File: src/rtl/memory_arbiter.sv
// memory_arbiter: shares one word-wide memory between the instruction-fetch
// port (read-only) and the load/store port (read/write). One transaction is in
// flight at a time; addresses are range/alignment checked before any access.
module memory_arbiter #(
  parameter int N               = 32,
  parameter int LENGTH          = 512,
  parameter int MAX_DATA_STREAK = 4
) (
  input  logic         clk,
  input  logic         rst,
  // fetch port
  input  logic         if_req_valid,
  input  logic [N-1:0] if_req_addr,
  output logic         if_req_ready,
  output logic         if_resp_valid,
  output logic [N-1:0] if_resp_data,
  output logic         if_resp_err,
  input  logic         if_resp_ready,
  // load/store port
  input  logic         d_req_valid,
  input  logic         d_req_we,
  input  logic [N-1:0] d_req_addr,
  input  logic [N-1:0] d_req_wdata,
  output logic         d_req_ready,
  output logic         d_resp_valid,
  output logic [N-1:0] d_resp_data,
  output logic         d_resp_err,
  input  logic         d_resp_ready,
  // memory side
  output logic         mem_rdEna,
  output logic [N-1:0] mem_rdAddr,
  output logic         mem_wrEna,
  output logic [N-1:0] mem_wrAddr,
  output logic [N-1:0] mem_wrData,
  input  logic [N-1:0] mem_rdData
);

  localparam int SW = (MAX_DATA_STREAK > 0) ? $clog2(MAX_DATA_STREAK + 1) : 1;
  localparam logic [SW-1:0] STREAK_MAX = SW'(MAX_DATA_STREAK);
  // highest byte address of a word that exists in memory
  localparam logic [N-1:0] LAST_ADDR = N'(LENGTH * 4 - 4);

  typedef enum logic [1:0] {IDLE, WAIT, RESP} state_t;

  state_t        state_reg, state_next;
  logic          owner_d_reg, owner_d_next;   // 1 = load/store port owns the transaction
  logic [SW-1:0] streak_reg, streak_next;
  logic [N-1:0]  if_data_reg, if_data_next;
  logic          if_err_reg, if_err_next;
  logic [N-1:0]  d_data_reg, d_data_next;
  logic          d_err_reg, d_err_next;

  logic          grant_fetch;
  logic          grant_data;
  logic [N-1:0]  sel_addr;
  logic          sel_we;
  logic          addr_err;

  // Arbitration: data wins by default, fetch wins when alone or when the data
  // streak has reached its limit. Grants only happen in IDLE and never in reset.
  always_comb begin
    grant_fetch = 1'b0;
    grant_data  = 1'b0;
    if (!rst && state_reg == IDLE) begin
      if (if_req_valid && (!d_req_valid || streak_reg == STREAK_MAX)) begin
        grant_fetch = 1'b1;
      end else if (d_req_valid) begin
        grant_data = 1'b1;
      end
    end
  end

  assign sel_addr = grant_data ? d_req_addr : if_req_addr;
  assign sel_we   = grant_data & d_req_we;
  assign addr_err = (sel_addr[1:0] != 2'b00) || (sel_addr > LAST_ADDR);

  // State and response registers; reset does not touch the memory itself.
  always_ff @(posedge clk or posedge rst) begin
    if (rst) begin
      state_reg   <= IDLE;
      owner_d_reg <= 1'b0;
      streak_reg  <= '0;
      if_data_reg <= '0;
      if_err_reg  <= 1'b0;
      d_data_reg  <= '0;
      d_err_reg   <= 1'b0;
    end else begin
      state_reg   <= state_next;
      owner_d_reg <= owner_d_next;
      streak_reg  <= streak_next;
      if_data_reg <= if_data_next;
      if_err_reg  <= if_err_next;
      d_data_reg  <= d_data_next;
      d_err_reg   <= d_err_next;
    end
  end

  // Next-state, response capture, streak bookkeeping and memory strobes.
  always_comb begin
    state_next   = state_reg;
    owner_d_next = owner_d_reg;
    streak_next  = streak_reg;
    if_data_next = if_data_reg;
    if_err_next  = if_err_reg;
    d_data_next  = d_data_reg;
    d_err_next   = d_err_reg;
    mem_rdEna    = 1'b0;
    mem_rdAddr   = '0;
    mem_wrEna    = 1'b0;
    mem_wrAddr   = '0;
    mem_wrData   = '0;
    case (state_reg)
      IDLE: begin
        if (grant_fetch || grant_data) begin
          owner_d_next = grant_data;
          if (addr_err) begin
            // bad address: never touches memory, answer next cycle with err
            state_next = RESP;
            if (grant_data) begin
              d_data_next = '0;
              d_err_next  = 1'b1;
            end else begin
              if_data_next = '0;
              if_err_next  = 1'b1;
            end
          end else if (sel_we) begin
            mem_wrEna   = 1'b1;
            mem_wrAddr  = sel_addr;
            mem_wrData  = d_req_wdata;
            d_data_next = '0;
            d_err_next  = 1'b0;
            state_next  = RESP;
          end else begin
            mem_rdEna  = 1'b1;
            mem_rdAddr = sel_addr;
            state_next = WAIT;
          end
        end
        // streak counts data wins that made fetch wait
        if (grant_fetch || !if_req_valid) begin
          streak_next = '0;
        end else if (grant_data && streak_reg != STREAK_MAX) begin
          streak_next = streak_reg + SW'(1);
        end
      end
      WAIT: begin
        // memory read data arrives one cycle after the enable
        if (owner_d_reg) begin
          d_data_next = mem_rdData;
          d_err_next  = 1'b0;
        end else begin
          if_data_next = mem_rdData;
          if_err_next  = 1'b0;
        end
        state_next = RESP;
      end
      RESP: begin
        if ((owner_d_reg && d_resp_ready) || (!owner_d_reg && if_resp_ready)) begin
          state_next = IDLE;
        end
      end
      default: state_next = IDLE;
    endcase
  end

  assign if_req_ready  = grant_fetch;
  assign d_req_ready   = grant_data;
  assign if_resp_valid = (state_reg == RESP) && !owner_d_reg;
  assign d_resp_valid  = (state_reg == RESP) && owner_d_reg;
  assign if_resp_data  = if_data_reg;
  assign d_resp_data   = d_data_reg;
  assign if_resp_err   = if_resp_valid & if_err_reg;
  assign d_resp_err    = d_resp_valid & d_err_reg;

endmodule

File: config.mk
export PLATFORM = asap7
export DESIGN_NAME = memory_arbiter
export DESIGN_NICKNAME = d
export VERILOG_FILES = /design/src/rtl/memory_arbiter.sv
export SDC_FILE = /design/constraint.sdc
export NUM_CORES = 1
export LEC_CHECK = 0
export ABC_CLOCK_PERIOD_IN_PS = 540
export CAP_MARGIN = 20
export CORE_MARGIN = 1.2
export CORE_UTILIZATION = 54
export CORNER = TC
export DETAILED_ROUTE_END_ITERATION = 6
export DONT_BUFFER_PORTS = 1
export PLACE_DENSITY = 0.78
export REMOVE_ABC_BUFFERS = 1
export SLEW_MARGIN = 25
export SYNTH_ARGS = -nofsm -noshare
export SYNTH_HDL_FRONTEND = slang
export SYNTH_SLANG_ARGS = --single-unit
File: constraint.sdc
# times in ps, capacitances in fF
create_clock -name clk -period 540 [get_ports clk]
set_input_delay 27 -clock clk [delete_from_list [all_inputs] [get_ports clk]]
set_output_delay 27 -clock clk [all_outputs]
set_load 2 [all_outputs]
==> results of run 1 <==
[cell type report]
cell class | instances | area share [%]
multi-input combinational | 263 | 36.2
clock inverter | 5 | 0.604
tap | 80 | 3.02
clock buffer | 11 | 1.68
inverter | 86 | 4.91
timing repair buffer | 113 | 11.5
tie | 118 | 6.69
sequential | 72 | 35.4
[power by group through the flow]
stage | clock (W) | combinational, W | sequential [W]
finish | 0.000110 | 0.000120 | 0.000103
floorplan | 0 | 0.0000790 | 0.000115
global placement | 0 | 0.000105 | 0.000106
global route | 0.000114 | 0.000126 | 0.000103
CTS | 0.000110 | 0.000117 | 0.000103
detailed placement | 0 | 0.000106 | 0.000106
[final timing paths]
kind	depth (start not counted)	endpoint	startpoint	slack [ps]
hold reg to reg	1	if_err_reg	if_err_reg	62
setup / recovery	7	mem_wrData[4]	state_reg[0]	104
hold / removal	3	streak_reg[1]	rst	4
max in group asynchronous	6	if_resp_data[9]	rst	453
min in group asynchronous	5	if_err_reg	rst	18
setup reg to reg	8	d_resp_data[9]	state_reg[0]	136
[logic make-up (layout without fill, tap and decap cells)]
logic type                count (synthesis)  after routing
other                                     2            118
DFF                                      72             72
AOI/OAI and AO/OA                       119            119
buffers and inverters                   169            215
xor gates and xnor gates                  1              1
and+or+nand+nor                         143            143
[worst reg2reg max path, delay by kind of cell (launching register included)]
family / cells / stage delay [ps]
buffers and inverters: 3 / 77
flip-flops: 1 / 77
AND/OR/NAND/NOR: 4 / 175
AO/OA/AOI/OAI: 1 / 58
[routing by layer]
metal  vias to the layer above  wire [µm]
M1                        1840          -
M2                        2646        499
M3                         595        761
M4                         152        336
M5                           0        142
M6                           0          0
M7                           -          0
[cells in the final DEF, fill, tap and decap left out, drive strengths merged, types with 9 or more instances in the layout]
| cell | n |
|---|---|
| BUF | 124 |
| INV | 91 |
| DFFASRHQN | 72 |
| TIEHI | 72 |
| TIELO | 46 |
| AND2 | 35 |
| NOR2 | 35 |
| AO21 | 34 |
| AND4 | 32 |
| AO22 | 32 |
| OA21 | 30 |
| OA211 | 13 |
| NOR3 | 12 |
| OR4 | 9 |
[metrics by stage]
stage	util, %	total power [W]	hold slack [ps]	std cells	instance area, µm²
after floorplan	-	0.000194	35.4	539	64.2
after global placement	56.8	0.000210	35.5	627	67.3
after detailed placement	56.8	0.000212	35.7	627	67.3
after CTS	64.5	0.000330	3.36	743	76.3
after global routing	65.2	0.000344	2.31	748	77.2
final	65.2	0.000333	4.36	748	77.2
==> results.toml, run 1 <==
[job]
max_cap_violations = 0

[clocking]
cts.sinks = 72
cts_tree = "done"
cts_hold_buf = 100
htree_num_levels = 3
cts_buffer_depth = 2
clockRootBuffer = "BUFx4"
clk_latency_ps = 64
cts_buffers = 9
cts_setup_buffers = 0
clk_pin_slew_ps = 23
cts_resized = 0

[synth]
synth_area_um2 = 65.7
synthAdderAreaFrac_pct = 0
ys_ff_latch = 72
syn_inst = 506
ys_dominant_reg_cell = "DFFASRHQNx1"
async_reset_ff_share_pct = 100
ys_types = 34
ys_warn_count = 1
synth_comb_area_leader = "simple AND/OR/NAND/NOR gates"
synth_largest_area_cell = "DFFASRHQNx1"
synth_area_leaders = "DFFASRHQNx1 42%, BUFx2 7.4%, AO22x2 6.7%"
synthDominantCellAreaShare_pct = 41.5
seq_area_frac_synth_pct = 41.5
synth_commonest_cells = "85 x INVx1, 72 x DFFASRHQNx1, 67 x BUFx2"
synthXorXnorAreaFrac_pct = 0.244
synth_most_common_cell = "INVx1"
synth_compound_area_share_pct = 20.5
synth_simple_gate_area_share_pct = 21.7
synth.avg_cell_area_um2 = 0.130

[final_layout]
ff_latch_area_um2 = 27.3
finalNetCount = 798
area_growth_syn_to_layout_pct = 17.5
multi_input_comb_area_um2 = 27.9
fill_cells = 549
drive_gt1_share_pct = 36.7
n_antenna_cell = 0

[die]
io_pins = 303
initial_utilization_pct = 55.5
die_w_um = 13.4
core_um2 = 118
dieArea_um2 = 180
die_h_um = 13.4
rows = 40

[pwr]
power_frac_seq_pct = 31.0
clkPwrFrac_pct = 32.9
p_switching_w = 0.000152
p_leak_nw = 59.1
p_per_area_nw_per_um2 = 4310
share_comb_of_total_power_pct = 36.1
vdd_drop_max_mv = 2.88
switching_share_pct = 45.7
internal_power_w = 0.000181

[global_routing]
use_m4_pct = 7.41
grt_max_degree = 75
grt_overflow_total = 0
grtUsageTotal_pct = 11.1
grt_pass1_vias = 5082
m2_usage_pct = 21.9
grt_use_m3_pct = 20.5
grt.busiest_layer = "M2"
grt_pass1_wl_mm = 2.60

[detailed_routing]
routed_via_density = 7.00
routed_wl_mm = 1.74
first_pass_iters = 3
ant_nets = 0
drc = 0
num_vias = 5233
wl_per_cell_um = 2.32
drt_iter0_markers = 90

[sta]
fin_crit_sh_pct = 80.7
setup_viol = 0
maxSlewViolCount = 0
fin_ws_ps = 104
tightest_slew_ps = 154
finalHoldViolCount = 0
tns_ps = 0
slew_headroom_pct = 51.8
finalCriticalPeriod_ps = 436
rsz0062_at_grt = "false"
fin_skew_ps = 4.33
max_freq_ghz = 2.29

[worst_setup_path]
cp.required_ps = 513
worstSetupPathType = "flop to output port"
start_kind = "flop"
crit_family = "simple AND/OR/NAND/NOR gates"
cpMaxStageDelayCell = "DFFASRHQNx1"
slowest_delay_ps = 77
critPathMaxFanout = 42
end_kind = "output port"
path_cells = "NAND2x1 > OR3x1 > BUFx3 > OR2x6 > NOR3x1 > BUFx3 > AND2x2"
crit_top_cell = "BUFx3"
critPathBufInv = 2
worstPathArrival_ps = 409

[placement]
hpwl_mm = 1.24
io_buffers = 0
post-place-ws_ps = 163
routabilityCongestion = 0.600

[worst_hold_path]
hold_class = "input port to flop"

[outcome]
outcome = "complete, no violations"
(Power assumes the default switching activity.)
==> inputs of run 2 (changes only) <==
--- a/config.mk
+++ b/config.mk
@@ -5,14 +5,15 @@
 export SDC_FILE = /design/constraint.sdc
 export NUM_CORES = 1
 export LEC_CHECK = 0
-export ABC_CLOCK_PERIOD_IN_PS = 540
+export ABC_AREA = 1
+export ABC_CLOCK_PERIOD_IN_PS = 370
 export CAP_MARGIN = 20
 export CORE_MARGIN = 1.2
 export CORE_UTILIZATION = 54
 export CORNER = TC
 export DETAILED_ROUTE_END_ITERATION = 6
 export DONT_BUFFER_PORTS = 1
-export PLACE_DENSITY = 0.78
+export PLACE_DENSITY = 0.8
 export REMOVE_ABC_BUFFERS = 1
 export SLEW_MARGIN = 25
 export SYNTH_ARGS = -nofsm -noshare
==> constraint.sdc (replaced) <==
# times in ps, capacitances in fF
create_clock -name clk -period 370 [get_ports clk]
set_input_delay 18.5 -clock clk [delete_from_list [all_inputs] [get_ports clk]]
set_output_delay 18.5 -clock clk [all_outputs]
set_load 2 [all_outputs]
==> run 2 against run 1 <==
  * Critical path depth up 2
  * Register-to-register slack got worse by 130 ps
  * Cell count up 12%
  * Combinational power grew to 5.3 times the previous value
  * Via count rose by 4.7%
  * Sequential cell count stayed put
  * Area after synthesis rose by 9.9%
  * Count of clock-buffer cells in the layout unchanged
  * Design area grew 9.6%
  * Worst setup slack got worse by 100 ps
  * Largest power group unchanged
==> results.toml, run 2 <==
[placement]
routabilityCongestion = 0.651
hpwl_mm = 1.47
post-place-cells = 730
io_buffers = 0
postPlaceCellArea_um2 = 74.9

[die]
die_w_um = 14.0
dieArea_um2 = 195
io_pins = 303
die_h_um = 14.0
core_um2 = 130
initial_utilization_pct = 55.4
rows = 42

[clocking]
cts_buffer_depth = 2
cts_buffers = 9
clk_latency_ps = 64
cts.sinks = 72
htree_num_levels = 3
clk_pin_slew_ps = 26
cts_tree = "done"
clockRootBuffer = "BUFx4"

[worst_hold_path]
hold_class = "input port to flop"

[synth]
synth_commonest_cells = "127 x NOR2x1, 82 x INVx1, 72 x DFFASRHQNx1"
synth_most_common_cell = "NOR2x1"
seq_area_frac_synth_pct = 37.8
syn_inst = 594
async_reset_ff_share_pct = 100
synth_largest_area_cell = "DFFASRHQNx1"
ys_types = 28
synthDominantCellAreaShare_pct = 37.8
synth_area_um2 = 72.2
ys_dominant_reg_cell = "DFFASRHQNx1"
ys_ff_latch = 72
ys_warn_count = 1
synth_area_leaders = "DFFASRHQNx1 38%, NOR2x1 15%, AOI21x1 11%"
synth.avg_cell_area_um2 = 0.122

[final_layout]
finalNetCount = 886
stdcell_count = 840
n_antenna_cell = 0
layout_commonest_cell = "NOR2x1"
layout_common_cells = "127 x NOR2x1, 80 x INVx1, 80 x BUFx2"
final_area_um2 = 84.6
area_growth_syn_to_layout_pct = 17.2
drive_gt1_share_pct = 27.4

[sta]
finalHoldViolCount = 0
fin_crit_sh_pct = 98.8
finalCriticalPeriod_ps = 366
maxSlewViolCount = 0
tns_ps = 0
slew_headroom_pct = 53.7
setup_viol = 0
fin_skew_ps = 4.48
max_freq_ghz = 2.73
rsz0062_at_grt = "true"
tightest_slew_ps = 148

[detailed_routing]
wl_per_cell_um = 2.31
ant_nets = 0
num_vias = 5478
routed_wl_mm = 1.94
first_pass_iters = 2
routed_via_density = 6.52
drt_iter0_markers = 115
drc = 0

[global_routing]
grtUsageTotal_pct = 11.8
grt_max_degree = 45
grt_overflow_total = 0
grt_pass1_wl_mm = 2.87
grt_pass1_vias = 5313

[worst_setup_path]
start_kind = "flop"
worstPathArrival_ps = 347
cp.required_ps = 352
worstSetupPathType = "flop to output port"
end_kind = "output port"
critPathMaxFanout = 21

[pwr]
vdd_drop_max_mv = 4.11
p_per_area_nw_per_um2 = 15000
p_leak_nw = 61.3
p_total_w = 0.00127

[outcome]
outcome = "complete, no violations"

[job]
max_cap_violations = 0
run 2: kinds of logic (layout without fill, tap and decap cells):
logic type	Yosys count	in the layout	synth area share (%)
AO/OA/AOI/OAI	91	91	14.3
other	2	118	0.121
flip-flops	72	72	37.8
XOR/XNOR	2	2	0.444
AND/OR/NAND/NOR	265	266	33.4
buffers and inverters	162	207	13.9
run 2: timing repair:
| action | 4_1_cts | 5_1_grt |
|---|---|---|
| setup buffers | 5 | 7 |
| gates cloned | 1 | 1 |
| pin swaps | 3 | 3 |
| gates resized for setup | 8 | 14 |
| hold buffers | 78 | 2 |
| endpoints found under the setup margin | 52 | 52 |
| endpoints found under the hold margin | 112 | 2 |
run 2: per-layer routing:
metal | track usage [%] | vias to the layer above | wire [µm]
M1 | - | 1955 | -
M2 | 21.7 | 2758 | 553
M3 | 21.3 | 549 | 800
M4 | 8.99 | 214 | 366
M5 | 6.91 | 2 | 218
M6 | 0 | 0 | 0
M7 | 0 | - | 0
run 2: through the flow:
stage	util (%)	hold WS, ps	setup WS, ps
finish	64.9	4.62	4.31
global route	64.9	2.36	-11.6
CTS	63.7	0.0230	0.389
detailed placement	57.5	45.8	17.7
global placement	57.5	44.5	22.3
floorplan	-	42.9	-315
run 2: power by group:
group | leakage [nW] | internal, W | switching (W)
sequential | 12.7 | 0.000406 | 0.0000668
clock | 2.18 | 0.0000713 | 0.0000889
combinational | 46.5 | 0.000207 | 0.000434
total | 61.3 | 0.000684 | 0.000589
run 2: final cells by class:
| type | count | area, µm² |
|---|---|---|
| Timing Repair inverter | 1 | 0.117 |
| Clock buffer | 11 | 1.30 |
| Fill cell | 619 | 45.8 |
| Inverter | 84 | 3.82 |
| Tie cell | 118 | 5.16 |
| Multi-Input combinational cell | 359 | 35.5 |
| Tap cell | 84 | 2.45 |
| Timing Repair Buffer | 106 | 8.50 |
| Clock inverter | 5 | 0.467 |
| Sequential cell | 72 | 27.3 |
run 2: worst max-delay path, cell delays in order, from the launching register on:
cell and delay [ps]:
DFFASRHQNx1 78, NAND2x2 28, NOR3x2 20, INVx2 15, NOR2x2 20, OAI21x1 15, NAND3x1 18, OR2x6 38
INVx8 16, AND2x2 29
run 2: worst paths after layout:
path | to | slack, ps | from | cells after the start
max reg2reg | if_resp_data[12] | 4 | state_reg[0] | 10
max | mem_wrData[14] | 4 | state_reg[0] | 9
max in group asynchronous | if_resp_data[11] | 260 | rst | 5
min reg2reg | if_resp_data[12] | 57 | if_resp_data[12] | 1
min | d_err_reg | 5 | d_req_addr[30] | 4
min in group asynchronous | owner_d_reg | 14 | rst | 4
==> inputs of run 3 (changes only) <==
--- a/config.mk
+++ b/config.mk
@@ -6,14 +6,14 @@
 export NUM_CORES = 1
 export LEC_CHECK = 0
 export ABC_AREA = 1
-export ABC_CLOCK_PERIOD_IN_PS = 370
+export ABC_CLOCK_PERIOD_IN_PS = 405
 export CAP_MARGIN = 20
 export CORE_MARGIN = 1.2
 export CORE_UTILIZATION = 54
 export CORNER = TC
 export DETAILED_ROUTE_END_ITERATION = 6
 export DONT_BUFFER_PORTS = 1
-export PLACE_DENSITY = 0.8
+export PLACE_DENSITY = 0.78
 export REMOVE_ABC_BUFFERS = 1
 export SLEW_MARGIN = 25
 export SYNTH_ARGS = -nofsm -noshare
==> constraint.sdc (replaced) <==
# times in ps, capacitances in fF
create_clock -name clk -period 405 [get_ports clk]
set_input_delay 20.25 -clock clk [delete_from_list [all_inputs] [get_ports clk]]
set_output_delay 20.25 -clock clk [all_outputs]
set_load 2 [all_outputs]
==> run 3 against run 2 <==
  * Routed wire length is 6.9% lower
  * Design area is 2.7% lower
  * Register-to-register slack better by 39 ps
  * Hold slack worse by 2.8 ps
  * First-iteration DRC count is 27% lower
  * Clock skew is 0.61 ps lower
  * Worst setup slack better by 11 ps
  * Sequential cell count stayed put
  * Combinational power is 13% lower
  * Critical path depth is 1 lower
  * Cell count is 1.9% lower
  * Critical endpoint is now mem_wrData[9]
==> results.toml, run 3 (synthesized netlist as in run 2, its figures left out) <==
[final_layout]
final_area_um2 = 82.3
finalNetCount = 870
layout_common_cells = "127 x NOR2x1, 81 x INVx1, 81 x BUFx2"
stdcell_count = 824
fill_cells = 679
n_antenna_cell = 0
area_growth_syn_to_layout_pct = 14.0
layout_commonest_cell = "NOR2x1"
drive_gt1_share_pct = 25.7

[sta]
slew_headroom_pct = 41.4
finalHoldViolCount = 0
fin_crit_sh_pct = 96.2
finalCriticalPeriod_ps = 390
maxSlewViolCount = 0
max_freq_ghz = 2.57
fin_skew_ps = 3.87
setup_viol = 0
tightest_slew_ps = 187
rsz0062_at_grt = "false"

[clocking]
cts.sinks = 72
clockRootBuffer = "BUFx4"
cts_buffers = 9
htree_num_levels = 3
clk_latency_ps = 62
cts_buffer_depth = 2
cts_tree = "done"
clk_pin_slew_ps = 22

[global_routing]
grtUsageTotal_pct = 11.1
grt_pass1_wl_mm = 2.73
grt_pass1_vias = 5208
grt_overflow_total = 0
grt_max_degree = 49

[worst_setup_path]
critPathMaxFanout = 42
end_kind = "output port"
start_kind = "flop"
cp.required_ps = 385
worstPathArrival_ps = 369
worstSetupPathType = "flop to output port"

[placement]
hpwl_mm = 1.42
io_buffers = 0
post-place-cells = 728
postPlaceCellArea_um2 = 74.6
routabilityCongestion = 0.609

[die]
die_w_um = 14.0
rows = 42
die_h_um = 14.0
initial_utilization_pct = 55.4
core_um2 = 130
dieArea_um2 = 195
io_pins = 303

[detailed_routing]
first_pass_iters = 4
routed_wl_mm = 1.81
ant_nets = 0
drc = 0
num_vias = 5314
drt_iter0_markers = 84
routed_via_density = 6.45
wl_per_cell_um = 2.19

[pwr]
p_total_w = 0.00114
p_per_area_nw_per_um2 = 13800
vdd_drop_max_mv = 4.32
p_leak_nw = 57.0

[worst_hold_path]
hold_class = "input port to flop"

[job]
max_cap_violations = 0

[outcome]
outcome = "complete, no violations"
==> run 3: metal layers <==
| layer | track usage, % | wire length [µm] | vias up |
|---|---|---|---|
| M7 | 0 | 0 | - |
| M6 | 0 | 0 | 0 |
| M5 | 4.87 | 178 | 0 |
| M4 | 8.20 | 323 | 192 |
| M3 | 21.0 | 770 | 529 |
| M2 | 20.9 | 532 | 2670 |
| M1 | - | - | 1923 |
==> run 3: worst max-delay path, stage by stage (launching register included) <==
cell	delay [ps]
DFFASRHQNx1	82
NAND3x1	29
AOI21x1	23
NOR2x2	26
OAI21x1	18
NAND3x1	24
OR2x2	31
INVx4	25
AND2x2	38
==> run 3: metrics by stage <==
stage | setup slack (ps) | TNS [ps] | util, % | hold slack [ps]
4_1_cts | 2.65 | 0 | 63.0 | 0.412
3_5_place_dp | 36.2 | 0 | 57.2 | 47.2
2_1_floorplan | -280 | -19040 | - | 44.6
5_1_grt | 0.632 | 0 | 63.1 | 1.28
3_3_place_gp | 44.4 | 0 | 57.2 | 45.3
6_report | 15.5 | 0 | 63.1 | 1.82
==> run 3: final cells by class <==
class / instances / area [µm²] / area share, %
multi-input cells: 358 / 34.8 / 42.3
flip-flops and latches: 72 / 27.3 / 33.1
repair buffers: 92 / 7.09 / 8.60
tie cells: 118 / 5.16 / 6.27
inverters: 84 / 3.75 / 4.55
well taps: 84 / 2.45 / 2.97
clock buffers: 15 / 1.72 / 2.09
clock inverters: 1 / 0.0875 / 0.106
==> run 3: power breakdown <==
part	leakage (nW)	internal, W	switching (W)
Sequential	12.7	0.000371	0.0000617
Clock	2.23	0.0000770	0.0000702
Combinational	42.1	0.000170	0.000387
Total	57.0	0.000618	0.000519
==> run 3: worst paths after layout <==
check                                start               to  slack [ps]  cells after the start
min                         mem_rdData[24]  d_resp_data[24]           2                      4
min reg2reg                if_resp_data[3]  if_resp_data[3]          57                      1
max in group asynchronous              rst  d_resp_data[21]         289                      3
min in group asynchronous              rst    streak_reg[1]           6                      2
max reg2reg                   state_reg[1]  d_resp_data[16]          43                      8
max                          streak_reg[0]    mem_wrData[9]          15                      8
==> run 3: repair_timing <==
item	in CTS	in global routing
endpoints found under the setup margin	52	51
hold buffers	77	1
setup buffers	1	1
endpoints found under the hold margin	110	2
pin swaps	1	0
resized for setup	1	1
gates cloned	0	0
